[config.mk]
export PLATFORM = asap7
export DESIGN_NAME = byte_to_word_rx
export DESIGN_NICKNAME = d
export VERILOG_FILES = /design/src/rtl/byte_to_word_rx.sv
export SDC_FILE = /design/constraint.sdc
export NUM_CORES = 1
export LEC_CHECK = 0
export ABC_AREA = 1
export BUFFER_PORTS_ARGS = -buffer_cell BUFx2_ASAP7_75t_R
export CORE_ASPECT_RATIO = 0.8
export CORE_MARGIN = 1
export CORE_UTILIZATION = 51
export CORNER = TC
export CTS_CLUSTER_DIAMETER = 50
export DETAILED_ROUTE_END_ITERATION = 16
export GPL_TIMING_DRIVEN = 0
export PLACE_DENSITY = 0.81
export SYNTH_ARGS = -nofsm -noshare
export SYNTH_HDL_FRONTEND = slang
export SYNTH_SLANG_ARGS = --single-unit
[constraint.sdc]
# times in ps, capacitances in fF
create_clock -name clk_4f -period 215 [get_ports clk_4f]
set_clock_uncertainty 5 [all_clocks]
set_input_delay 21.5 -clock clk_4f [delete_from_list [all_inputs] [get_ports clk_4f]]
set_output_delay 21.5 -clock clk_4f [all_outputs]
set_load 0.5 [all_outputs]
[src/rtl/byte_to_word_rx.sv]
// Byte-to-word packer for the phy receive path.
// Packs BYTES accepted bytes MSB-first and strobes each finished word.
module byte_to_word_rx #(
  parameter int BYTES = 4
) (
  input  logic                     clk_4f,
  input  logic                     reset_L,
  input  logic [7:0]               data_in,
  input  logic                     valid_in,
  input  logic                     active,
  output logic [8*BYTES-1:0]       data_out,
  output logic                     valid_out,
  output logic [$clog2(BYTES)-1:0] byte_idx,
  output logic                     err_partial,
  output logic [7:0]               word_cnt
);

  localparam int IW = $clog2(BYTES);
  localparam int DW = 8 * BYTES;

  typedef enum logic {
    WAIT_ACTIVE,
    COLLECT
  } state_e;

  state_e          state_q, state_d;
  logic [DW-1:0]   sh_q, sh_d;
  logic [DW-1:0]   data_q, data_d;
  logic [IW-1:0]   idx_q, idx_d;
  logic            vld_q, vld_d;
  logic            err_q, err_d;
  logic [7:0]      cnt_q, cnt_d;

  logic [DW-1:0]   sh_next;
  logic            last;

  assign sh_next = {sh_q[DW-9:0], data_in};
  assign last    = (idx_q == IW'(BYTES - 1));

  always_comb begin
    state_d = state_q;
    sh_d    = sh_q;
    data_d  = data_q;
    idx_d   = idx_q;
    vld_d   = 1'b0;
    err_d   = 1'b0;
    cnt_d   = cnt_q;
    unique case (state_q)
      WAIT_ACTIVE: begin
        idx_d = '0;
        if (active) begin
          state_d = COLLECT;
          if (valid_in) begin
            sh_d  = sh_next;
            idx_d = IW'(1);
          end
        end
      end
      COLLECT: begin
        if (!active) begin
          // link lost: drop whatever partial word was in flight
          state_d = WAIT_ACTIVE;
          sh_d    = '0;
          idx_d   = '0;
          err_d   = (idx_q != '0);
        end else if (valid_in) begin
          sh_d = sh_next;
          if (last) begin
            idx_d  = '0;
            data_d = sh_next;
            vld_d  = 1'b1;
            cnt_d  = cnt_q + 8'd1;
          end else begin
            idx_d = idx_q + IW'(1);
          end
        end
      end
      default: state_d = WAIT_ACTIVE;
    endcase
  end

  always_ff @(posedge clk_4f or negedge reset_L) begin
    if (!reset_L) begin
      state_q <= WAIT_ACTIVE;
      sh_q    <= '0;
      data_q  <= '0;
      idx_q   <= '0;
      vld_q   <= 1'b0;
      err_q   <= 1'b0;
      cnt_q   <= '0;
    end else begin
      state_q <= state_d;
      sh_q    <= sh_d;
      data_q  <= data_d;
      idx_q   <= idx_d;
      vld_q   <= vld_d;
      err_q   <= err_d;
      cnt_q   <= cnt_d;
    end
  end

  assign data_out    = data_q;
  assign valid_out   = vld_q;
  assign byte_idx    = idx_q;
  assign err_partial = err_q;
  assign word_cnt    = cnt_q;

endmodule

### Word-level counts from Yosys, hierarchy flattened

Index checks and enable logic that the tools add are counted.

| cells by class | value |
|---|---|
| bitwise operators | 1 |
| reductions and logical operators | 2 |
| multiplexer cells | 17 |
| eq/ne operators | 3 |
| add/sub/neg operators | 2 |

Operator list:

| kind | number |
|---|---|
| 2-to-1 mux 32 bit | 3 |
| one-hot mux 32 bit (2 select lines) | 1 |
| 2-to-1 mux 1 bit | 9 |
| adder 8 x 1 -> 8 bit, second input constant | 1 |
| 2-to-1 mux 2 bit | 3 |
| one-hot mux 2 bit (2 select lines) | 1 |
| AND reduction 4 bit | 1 |
| inequality test 3 bit, second input constant | 1 |
| adder 2 x 1 -> 2 bit, second input constant | 1 |
| == test 2 bit, second input constant | 1 |
| inequality test 2 bit, second input constant | 1 |
| nonzero test 2 bit | 1 |
| NOT 1 bit | 1 |

| storage, ports and cells | value |
|---|---|
| output and inout port bits | 44 |
| word-level logic and storage cells | 32 |
| flip-flop bits (word level) | 77 |

### Longest topological paths before layout

Gate-level depths: netlist (run 1).

| depth | value |
|---|---|
| depth in word-level cells | 5 |
| gate-level depth with buffers | 7 |
| depth with buffers taken out | 6 |

### Worst setup path before layout (run 1)

OpenSTA, ideal clock, no wires.

| timing | value |
|---|---|
| path kind | reg-to-reg |
| from | reg state_q |
| to | reg cnt_q[2] (netlist: word_cnt[2]) |
| required time | 184.0 ps |
| cell stages (with the launch flop) | 8 |
| setup slack | -3.9 ps |
| buffers on the path | 1 |
| setup time | 26.0 ps |
| arrival time | 187.9 ps |
| cells stage by stage | DFFASRHQNx1 > INVx2 > AND2x2 > INVx1 > NOR2x1 > BUFx3 > NAND2x1 > AOI21x1 |

| between the ends | value |
|---|---|
| cells in the longest elaborated chain, start to end | 1 |

Ends and longest elaborated chain:

| element | line | RTL |
|---|---|---|
| from (decl) | 26 | `state_e state_q, state_d;` |
| from (signal assigned) | 92 | `state_q <= state_d;` |
| AND reduction 4 bit (no source line) | - |  |
| to (signal assigned) | 98 | `cnt_q <= cnt_d;` |
| to (decl) | 32 | `logic [7:0] cnt_q, cnt_d;` |

No other way between the ends.
A chain may end at the register's enable or synchronous reset.

### Worst setup path in the final report (run 1)

| timing | value |
|---|---|
| from | reg idx_q[0] (netlist: byte_idx[0]) |
| to | reg cnt_q[4] (netlist: word_cnt[4]) |

| between the ends | value |
|---|---|
| cells in the longest elaborated chain, start to end | 2 |

Ends and longest elaborated chain:

| element | line | RTL |
|---|---|---|
| from (decl) | 29 | `logic [IW-1:0] idx_q, idx_d;` |
| from (signal assigned) | 95 | `idx_q <= idx_d;` |
| == test 2 bit | 38 | `assign last = (idx_q == IW'(BYTES - 1));` |
| AND reduction 4 bit (no source line) | - |  |

No other way between the ends.

==> metrics.md, run 1 <==
| Metric | Value |
|---|---|
| Total GRT Usage | under 10% |
| Slowest stage delay, CP | 67 ps |
| IO Count | 56 |
| Register area share after synthesis | roughly three fifths |
| Core region area | 84.42 um^2 |
| Critical Path Start | byte_idx[0] |
| CTS tree | built |
| Sw Ratio | about 31% |
| Flip-flop and latch area | ~26 um^2 |
| Synth warn | 1 |
| TritonCTS Sinks | 69 |
| Grt total ovfl | 0 |
| Synth Instances | approximately 290 |
| Die Y | between 10 and 15 um |
| Slew margin rel. | between 60 and 70% |
| RSZ-0062 raised after global routing | yes |
| Status | finished with violations |
| DP Worst Slack | -11.96 ps |
| Critical Path AT | 266 ps |
| Critical Path Start Type | flop |
| DP HPWL | 582.1 um |
| CTS Buffer Depth | 2 |
| Hold Crit Class | primary input to asynchronous set/reset pin |
| WL per Instance | roughly 1.7 um |
| Vias per std cell | 5.932 |
| Global-route wire length before repair | 1365 um |
| Leakage | about 50 nW |
| Initial DRC count | between 50 and 60 |
| Share of cells above drive strength 1 | about 36% |
| Post-Syn Area | 44.83 um^2 |
| Final min period | approximately 220 ps |
| Setup violators final | 37 |
| Routed Antenna Nets | 0 |
| Largest net degree at the start of global routing | 70 |
| Worst-Skew Late Latency | around 63 ps |
| Layout Cells excl Fill | ~540 |
| Worst vdd ir | ~0.0043 V |
| Required time worst endpoint | about 260 ps |
| Vias in the first global route | about 3k |
| R2r startpoint | byte_idx[0] |
| Critical Path Most Common Cell | NOR2x1 |
| Gpl congestion | roughly 0.53 |
| Netlist cell types | 25 |
| Rows | 30 |
| Vias after detailed routing | between 3k and 4k |
| Post-Syn Area per Cell | around 0.15 um^2 |
| Violated checks | negative setup slack |
| Initial cell density of the core | 53.11% |
| Most frequent cells in the layout | 101 x BUFx2, 69 x DFFASRHQNx1, 69 x TIEHIx1 |
| Final WL | approximately 900 um |
| CTS H-Tree Depth | 3 |
| Setup slack after layout | -8.678 ps |
| DR pass1 iterations | 4 |
| Placed Cells incl. Taps | 473 |
| Area of the multi-input gates | between 10 and 15 um^2 |
| Switching power | about 0.19 mW |
| Die width | between 10 and 15 um |
| Max Slew Vio Count | 0 |
| CP max-delay cell | DFFASRHQNx1 |
| Final period utilization | 104.0% |
| CTS Root Cell | BUFx2 |
| Power per standard cell area | 10340 nW/um^2 |
| Final Hold Vio Count | 0 |
| Clock buffer count from CTS | 9 |
| Pint | about 0.44 mW |
| Cells along the critical path | NOR2x1 > NAND3x2 > BUFx12f > NOR2x1 > XOR2x2 |
| Clock transition at path regs | approximately 35 ps |
| Reg power frac | between 40 and 50% |
| CP delay by family, top | simple AND/OR/NAND/NOR gates |
| Port Buffer Count | 54 |
| Max-Cap Viols | 0 |
| Worst setup EP type | flop |
| Die area | approximately 130 um^2 |
| Post-synthesis register bit count | roughly 70 |
| Synthesis-to-finish area growth | 36.65% |
| Combinational power share | between 10% and 20% |
| Residual DRC | 0 |
| Critical Path Fanout Max | 6 |
| Commonest non-fill, non-tap cell in the layout | BUFx2 |
| Number of buffers and inverters on the critical path | 1 |
| Critical path class | flop to flop |
| Final nets | 492 |
| N_diodes | 0 |
| Fillers | between 300 and 400 |
| Max Fclk | 4471 MHz |
| Clock group share of total power | 40.7% |
| Least-Margin Pin Slew | roughly 110 ps |
[flip-flops by register name, indices dropped and copies added, names as in the netlist]
signal / cells
err_partial: 1
sh_q: 24
byte_idx: 2
state_q: 1
data_out: 32
word_cnt: 8
valid_out: 1
[path summary, 6_finish.rpt]
kind	end	slack, ps	depth (start not counted)
setup reg to reg	word_cnt[4]	-9	5
min in group clk_4f	byte_idx[1]	18	5
setup / recovery	word_cnt[4]	-9	5
hold / removal	data_out[3]	6	5
max in group asynchronous	sh_q[11]	137	5
hold reg to reg	word_cnt[5]	57	1
[timing repair]
action | in CTS | in global routing
cloned | 2 | 3
pin swaps | 3 | 2
resized for setup | 10 | 23
hold buffers | 21 | 13
endpoints found under the hold margin | 24 | 34
setup endpoints to repair | 34 | 63
setup buffers | 9 | 6
[power by group through the flow]
| stage | Combinational [mW] | Sequential [mW] | Clock (mW) |
|---|---|---|---|
| global placement | 0.0700 | 0.289 | 0 |
| floorplan | 0.0477 | 0.288 | 0 |
| detailed placement | 0.0711 | 0.289 | 0 |
| finish | 0.0949 | 0.281 | 0.258 |
| global route | 0.100 | 0.282 | 0.271 |
| CTS | 0.0823 | 0.280 | 0.259 |
[per-stage QoR]
stage / setup TNS [ps] / util [%] / area, um^2 / hold WS, ps / power [mW]
final: -151.0 / 72.57 / 61.27 / 5.692 / 0.6335
after global routing: -423.4 / 72.57 / 61.27 / 2.559 / 0.6526
after CTS: -62.18 / 68.72 / 58.01 / 0.3148 / 0.6215
after detailed placement: -86.55 / 63.44 / 53.55 / 34.61 / 0.3601
after global placement: -41.77 / 63.44 / 53.55 / 34.54 / 0.3588
after floorplan: 0 / - / 47.87 / -4.663 / 0.3353
[cells by family after synthesis]
family          count (synthesis)  share of synthesized area [%]
compound gates                 64                          14.67
xor+xnor                        4                          1.431
buf+inv                        89                          11.45
flops                          69                          58.34
other cells                     1                        0.09756
simple gates                   64                          14.02
[routing by layer]
metal	wire length [um]	up-vias	share of wire, %	GRT usage (%)
M1	-	1214	-	-
M2	286	1742	32	18.86
M3	457	234	51	16.14
M4	130	37	14	3.783
M5	26	0	2.9	2.416
M6	0	0	0	0
M7	0	-	0	0
[area by class of cell]
type | instances | share of cell area (%)
Sequential cell | 69 | 42.69
Multi-Input combinational cell | 132 | 23.08
Timing Repair Buffer | 110 | 14.68
Inverter | 73 | 5.355
Tie cell | 69 | 4.926
Buffer | 16 | 3.713
Tap cell | 60 | 2.856
Clock buffer | 14 | 2.523
Clock inverter | 1 | 0.1666
[worst min-delay path, delay by kind of cell]
kind	cells	cell delay, ps
buffers and inverters	5	86
[synthesized netlist by cell type]
| cell type | instances | area, um^2 |
|---|---|---|
| NOR2x2 | 1 | 0.1458 |
| AND2x4 | 1 | 0.1458 |
| OAI21x1 | 2 | 0.2333 |
| INVx2 | 2 | 0.1166 |
| XOR2x2 | 4 | 0.6415 |
| BUFx4f | 1 | 0.1166 |
| AO32x1 | 25 | 2.916 |
| NAND3x1 | 2 | 0.3208 |
| NAND2x1 | 8 | 0.6998 |
| AND3x1 | 1 | 0.08748 |
| BUFx6f | 1 | 0.1458 |
| BUFx3 | 4 | 0.3499 |
| AOI21x1 | 3 | 0.3499 |
| TIEHIx1 | 1 | 0.04374 |
| AO21x1 | 27 | 2.362 |
| OA21x2 | 1 | 0.1021 |
| BUFx2 | 7 | 0.5103 |
| AND2x2 | 3 | 0.2624 |
| INVx1 | 71 | 3.106 |
| NAND3x2 | 1 | 0.2916 |
| NOR3x1 | 3 | 0.4811 |
| DFFASRHQNx1 | 69 | 26.16 |
| AO21x2 | 6 | 0.6124 |
| NOR2x1 | 44 | 3.849 |
| BUFx12f | 3 | 0.7873 |
(Power assumes the default switching activity.)
==> run 2: changes to the inputs <==
--- a/config.mk
+++ b/config.mk
@@ -7,14 +7,16 @@
 export LEC_CHECK = 0
 export ABC_AREA = 1
 export BUFFER_PORTS_ARGS = -buffer_cell BUFx2_ASAP7_75t_R
+export CELL_PAD_IN_SITES_DETAIL_PLACEMENT = 1
+export CELL_PAD_IN_SITES_GLOBAL_PLACEMENT = 1
 export CORE_ASPECT_RATIO = 0.8
 export CORE_MARGIN = 1
-export CORE_UTILIZATION = 51
+export CORE_UTILIZATION = 29
 export CORNER = TC
 export CTS_CLUSTER_DIAMETER = 50
 export DETAILED_ROUTE_END_ITERATION = 16
 export GPL_TIMING_DRIVEN = 0
-export PLACE_DENSITY = 0.81
+export PLACE_DENSITY = 0.6
 export SYNTH_ARGS = -nofsm -noshare
 export SYNTH_HDL_FRONTEND = slang
 export SYNTH_SLANG_ARGS = --single-unit
==> constraint.sdc (replaced) <==
# times in ps, capacitances in fF
create_clock -name clk_4f -period 210 [get_ports clk_4f]
set_clock_uncertainty 5 [all_clocks]
set_input_delay 21 -clock clk_4f [delete_from_list [all_inputs] [get_ports clk_4f]]
set_output_delay 21 -clock clk_4f [all_outputs]
set_load 0.5 [all_outputs]
==> run 2 against run 1 <==
  * The run still ends with negative setup slack unresolved
  * Sequential share of layout area grew 0.27 points
  * Hold slack better by 1.5 ps
  * Maximum frequency up 3.2%
  * Sequential power grew 2%
  * Routed wire length up 7.2%
  * Final area down 0.62%
  * Register-to-register slack gained 2 ps
  * Combinational power down 1%
  * Die area grew 61%
  * Final cell count increased by 1.8%
  * Total power grew 7.0%
  * Utilization fell by 32 points
  * Critical path type unchanged
  * Largest cell class unchanged
==> metrics.md, run 2 (synthesized netlist as in run 1, its figures left out) <==
| Metric | Value |
|---|---|
| Status | finished with violations |
| Violated checks | negative setup slack |
| DP HPWL | 660.7 um (+14%) |
| Vias in the first global route | 3053 (+4.3%) |
| Rows | 40 (+33%) |
| Tot Pwr | 0.6777 mW (+7.0%) |
| Least-Margin Pin Slew | 107.6 ps (-1.271 ps) |
| Global-route wire length before repair | 1509 um (+11%) |
| IO Count | 56 (unchanged) |
| CP delay by family, top | simple AND/OR/NAND/NOR gates |
| TritonCTS Sinks | 69 (unchanged) |
| Final nets | 481 (-2.2%) |
| Setup violators final | 30 (-19%) |
| Commonest non-fill, non-tap cell in the layout | BUFx2 |
| WL per Instance | 1.742 um (+5.3%) |
| Routed Antenna Nets | 0 (unchanged) |
| Gpl congestion | 0.5461 (+2.3%) |
| Total GRT Usage | 5.778% (-2.6 points) |
| Leakage | 48.19 nW (-3.2%) |
| Grt total ovfl | 0 (unchanged) |
| Vias after detailed routing | 3119 (-3.3%) |
| Layout Cells excl Fill | 554 (+1.8%) |
| Hold Worst Slack | 7.154 ps (+1.461 ps) |
| Critical path class | flop to flop |
| N_diodes | 0 (unchanged) |
| Critical Path AT | 256 ps (-9 ps) |
| Clock transition at path regs | 21 ps (-14 ps) |
| Port Buffer Count | 54 (unchanged) |
| Final WL | 965 um (+7.2%) |
| Synthesis-to-finish area growth | 35.80% |
| Final Hold Vio Count | 0 (unchanged) |
| Number of buffers and inverters on the critical path | 1 (unchanged) |
| Largest net degree at the start of global routing | 70 (unchanged) |
| CTS Buffer Depth | 2 (unchanged) |
| CTS H-Tree Depth | 3 (unchanged) |
| DP Worst Slack | -15.76 ps (-3.799 ps) |
| Initial DRC count | 45 (-22%) |
| Worst setup EP type | flop |
| Share of cells above drive strength 1 | 33.54% (-2.6 points) |
| Max Slew Vio Count | 0 (unchanged) |
| CTS tree | built |
| Hold wc startpoint | active |
| Critical Path Fanout Max | 5 (-1) |
| Most frequent cells in the layout | 82 x BUFx2, 69 x DFFASRHQNx1, 69 x TIEHIx1 |
| Residual DRC | 0 (unchanged) |
| Initial cell density of the core | 30.03% (-23 points) |
| Required time worst endpoint | 250 ps (-7 ps) |
| Cells along the critical path | NOR2x1 > NAND2x1 > NOR2x2 > BUFx6f > NOR2x1 > AO21x1 |
| Final min period | 216.8 ps (-6.876 ps) |
| DR pass1 iterations | 4 (unchanged) |
| Die width | 15.90 um (+27%) |
| Final period utilization | 103.2% (-0.80 points) |
| CP max-delay cell | DFFASRHQNx1 |
| Die area | 208.6 um^2 (+61%) |
| Max reg flops | 32 (unchanged) |
| Placed Cells incl. Taps | 493 (+4.2%) |
| Fillers | 949 (+140%) |
| Clock buffer count from CTS | 9 (unchanged) |
| Core region area | 149.3 um^2 (+77%) |
| Worst vdd ir | 0.003975 V (-8.4%) |
| Max-Cap Viols | 0 (unchanged) |
| Critical Path Most Common Cell | NOR2x1 |
| CTS Root Cell | BUFx4 |
| Slowest stage delay, CP | 63 ps (-4 ps) |
| Die Y | 13.12 um (+26%) |
| Max Fclk | 4613 MHz (+3.2%) |
| Slew margin rel. | 66.37% (+0.40 points) |
| Setup slack after layout | -6.801 ps (+1.876 ps) |
| RSZ-0062 raised after global routing | yes |
| Hold Crit Class | primary input to flop |
| R2r startpoint | byte_idx[1] |
| Power per standard cell area | 11130 nW/um^2 (+7.6%) |
| Worst-Skew Late Latency | 62 ps (about the same) |
| Critical Path Start Type | flop |
| Vias per std cell | 5.630 (-5.1%) |
| Critical Path Start | byte_idx[1] |
-- run 2: layout make-up --
type,count,area [um^2],area share [%]
inverters,73,3.281,5.388
clock buffers,14,1.793,2.945
well taps,80,2.333,3.831
repair buffers,99,7.990,13.12
plain buffers,16,2.245,3.688
clock inverters,2,0.1604,0.2634
flip-flops and latches,69,26.16,42.96
multi-input cells,132,13.91,22.84
tie cells,69,3.018,4.957
-- run 2: worst min-delay path: stages --
cell   delay [ps]
BUFx2          15
BUFx2          28
BUFx2          25
-- run 2: metal layers --
layer  routed length [um]  global-route usage, %  share of wire (%)  vias to the layer above
M2                    399                  12.91                 41                     1769
M6                      0                      0                  0                        0
M3                    480                  11.54                 50                      119
M4                     59                  2.147                6.1                       38
M5                     25                  1.744                2.6                        0
M7                      0                      0                  0                        -
M1                      -                      -                  -                     1193
-- run 2: path summary, 6_finish.rpt --
check	slack [ps]	depth (start not counted)	end
max	-7	6	data_out[4]
min in group asynchronous	12	5	sh_q[13]
max reg2reg	-7	6	data_out[4]
min	7	3	state_q
min reg2reg	58	1	word_cnt[5]
max in group asynchronous	131	5	sh_q[23]
-- run 2: where the power goes --
group          switching [mW]  internal [mW]
clock                   0.136          0.160
sequential             0.0131          0.275
combinational          0.0506         0.0433
-- run 2: timing repair --
item / CTS / global route
pin swaps: 3 / 5
setup endpoints to repair: 37 / 67
hold buffers: 21 / 4
setup buffers: 10 / 7
endpoints found under the hold margin: 23 / 24
resized for setup: 8 / 14
cloned: 0 / 1
-- run 2: through the flow --
| step | util [%] | setup TNS (ps) | area [um^2] |
|---|---|---|---|
| 2_1_floorplan | - | 0 | 47.94 |
| 3_3_place_gp | 36.31 | -154.9 | 54.21 |
| 3_5_place_dp | 36.31 | -212.9 | 54.21 |
| 4_1_cts | 39.38 | -87.72 | 58.79 |
| 5_1_grt | 40.78 | -401.2 | 60.89 |
| 6_report | 40.78 | -92.40 | 60.89 |
==> run 3: changes to the inputs <==
==> constraint.sdc (replaced) <==
# times in ps, capacitances in fF
create_clock -name clk_4f -period 220 [get_ports clk_4f]
set_clock_uncertainty 5 [all_clocks]
set_input_delay 22 -clock clk_4f [delete_from_list [all_inputs] [get_ports clk_4f]]
set_output_delay 22 -clock clk_4f [all_outputs]
set_load 0.5 [all_outputs]
==> run 3 against run 2 <==
  * The run now ends clean
  * Hold slack lost 2.0 ps
  * Die area is the same
  * Via count shrank 0.87%
  * First-iteration DRC count shrank 29%
  * Routed wire length shrank 1.7%
  * Utilization shrank 0.80 points
  * Critical path depth is the same
  * Clock-buffer cell count shrank 2
  * Sequential cell count is the same
  * Final cell count shrank 1.3%
  * Sequential power shrank 5%
  * Combinational power shrank 7.6%
  * Largest power group is now sequential cells
==> metrics.md, run 3 (synthesized netlist as in run 1, its figures left out) <==
| Metric | Value |
|---|---|
| Critical Path Fanout Max | 10 (+5) |
| Final min period | 218.5 ps (+1.678 ps) |
| Clock transition at path regs | 22 ps (about the same) |
| Setup slack after layout | 1.521 ps (+8.322 ps) |
| Initial cell density of the core | 30.03% (unchanged) |
| Clock group share of total power | 42.8% (-0.8 points) |
| Vias in the first global route | 3070 (+0.56%) |
| Power per standard cell area | 10570 nW/um^2 (-5.0%) |
| Die width | 15.90 um (unchanged) |
| Post-Place Cell Area | 54.08 um^2 (-0.24%) |
| Vias per std cell | 5.653 (+0.40%) |
| DP Worst Slack | -15.87 ps (-0.1136 ps) |
| Port Buffer Count | 54 (unchanged) |
| Sw Ratio | 31.42% (+2.0 points) |
| CTS Buffer Depth | 2 (unchanged) |
| Grt total ovfl | 0 (unchanged) |
| IO Count | 56 (unchanged) |
| Total GRT Usage | 5.851% (+0.073 points) |
| Share of cells above drive strength 1 | 31.05% (-2.5 points) |
| WL per Instance | 1.735 um (-0.40%) |
| Critical Path AT | 272 ps (+16 ps) |
| Vias after detailed routing | 3092 (-0.87%) |
| Max reg flops | 32 (unchanged) |
| CTS Root Cell | BUFx4 |
| Switching power | 0.1983 mW (-0.59%) |
| Reg power frac | 43.5% (+1.0 points) |
| Placed Cells incl. Taps | 493 (unchanged) |
| Largest net degree at the start of global routing | 70 (unchanged) |
| Routed Antenna Nets | 0 (unchanged) |
| Slew margin rel. | 72.87% (+6.5 points) |
| Max Fclk | 4577 MHz (-0.77%) |
| Final nets | 474 (-1.5%) |
| Gpl congestion | 0.5409 (-0.95%) |
| Status | finished clean |
| Initial DRC count | 32 (-29%) |
| Critical path class | flop to flop |
| Worst-Skew Late Latency | 64 ps (+2 ps) |
| Leakage | 45.68 nW (-5.2%) |
| Fillers | 934 (-1.6%) |
| DP HPWL | 666.4 um (+0.86%) |
| RSZ-0062 raised after global routing | yes |
| Final period utilization | 99.31% (-3.9 points) |
| Worst vdd ir | 0.003014 V (-24%) |
| Core region area | 149.3 um^2 (unchanged) |
| Combinational power share | 13.7% (-0.2 points) |
| Final Hold Vio Count | 0 (unchanged) |
| Final WL | 949 um (-1.7%) |
| CTS tree | built |
| CTS H-Tree Depth | 3 (unchanged) |
| Least-Margin Pin Slew | 86.81 ps (-20.82 ps) |
| TritonCTS Sinks | 69 (unchanged) |
| Die area | 208.6 um^2 (unchanged) |
| Max-Cap Viols | 0 (unchanged) |
| Max Slew Vio Count | 0 (unchanged) |
| Global-route wire length before repair | 1523 um (+0.93%) |
| N_diodes | 0 (unchanged) |
| Required time worst endpoint | 273 ps (+24 ps) |
| DR pass1 iterations | 3 (-1) |
| Design area | 59.69 um^2 (-2.0%) |
| Pint | 0.4329 mW (-9.5%) |
| Rows | 40 (unchanged) |
| Commonest non-fill, non-tap cell in the layout | BUFx2 |
| Hold Crit Class | primary input to flop |
| Setup violators final | 0 (-100%) |
| Layout Cells excl Fill | 547 (-1.3%) |
| Clock buffer count from CTS | 9 (unchanged) |
| Critical Path Start Type | flop |
| Worst setup EP type | flop |
| Residual DRC | 0 (unchanged) |
| Die Y | 13.12 um (unchanged) |
| Synthesis-to-finish area growth | 33.14% |
| Most frequent cells in the layout | 82 x BUFx2, 70 x INVx1, 69 x DFFASRHQNx1, 69 x TIEHIx1, 43 x NOR2x1 |
==> run 3: critical path, stage by stage, from the launching register on <==
cell and delay, ps:
DFFASRHQNx1 65, NOR2x1 25, NAND3x2 28, BUFx12f 26
BUFx12f 23, NOR2x1 11, AO21x2 26
==> run 3: what timing repair did <==
| action | in CTS | in global routing |
|---|---|---|
| hold buffers | 21 | 4 |
| endpoints found under the setup margin | 26 | 51 |
| setup buffers | 3 | 8 |
| pin swaps | 1 | 0 |
| gates resized for setup | 10 | 5 |
| endpoints found under the hold margin | 24 | 18 |
==> run 3: worst paths after layout <==
| kind | endpoint | from | slack (ps) | depth (start not counted) |
|---|---|---|---|---|
| hold reg to reg | word_cnt[5] | word_cnt[5] | 58 | 1 |
| min in group asynchronous | sh_q[13] | reset_L | 18 | 5 |
| max in group asynchronous | sh_q[23] | reset_L | 140 | 5 |
| setup / recovery | data_out[23] | byte_idx[1] | 2 | 6 |
| hold / removal | state_q | active | 5 | 3 |
| setup reg to reg | data_out[23] | byte_idx[1] | 2 | 6 |
==> run 3: per-stage QoR <==
step	power, mW	setup TNS (ps)	util (%)	hold WS [ps]
after floorplan	0.3276	0	-	-4.163
after detailed placement	0.3533	-99.59	36.22	35.30
final	0.6312	0	39.98	5.160
after CTS	0.6297	0	38.87	3.137
after global routing	0.6572	-106.0	39.98	2.246
after global placement	0.3528	-70.20	36.22	35.31
==> run 3: layout make-up <==
type,count,area (um^2),area share (%)
timing repair buffer,92,7.319,12.26
clock inverter,4,0.3499,0.5862
tie,69,3.018,5.056
sequential,69,26.16,43.82
tap,80,2.333,3.908
inverter,73,3.237,5.423
multi-input combinational,132,13.68,22.91
buffer,16,2.129,3.566
clock buffer,12,1.473,2.467
==> run 3: per-layer routing <==
| metal | vias up | GRT usage [%] | wire, um |
|---|---|---|---|
| M3 | 113 | 11.31 | 465 |
| M2 | 1758 | 13.11 | 394 |
| M4 | 42 | 2.818 | 66 |
| M7 | - | 0 | 0 |
| M1 | 1179 | - | - |
| M6 | 0 | 0 | 0 |
| M5 | 0 | 1.570 | 22 |
==> run 3: power by group through the flow <==
| stage | Clock [mW] | Combinational [mW] | Sequential (mW) |
|---|---|---|---|
| 2_1_floorplan | 0 | 0.0466 | 0.281 |
| 6_report | 0.270 | 0.0868 | 0.274 |
| 5_1_grt | 0.288 | 0.0932 | 0.276 |
| 3_3_place_gp | 0 | 0.0702 | 0.283 |
| 3_5_place_dp | 0 | 0.0707 | 0.283 |
| 4_1_cts | 0.276 | 0.0787 | 0.275 |
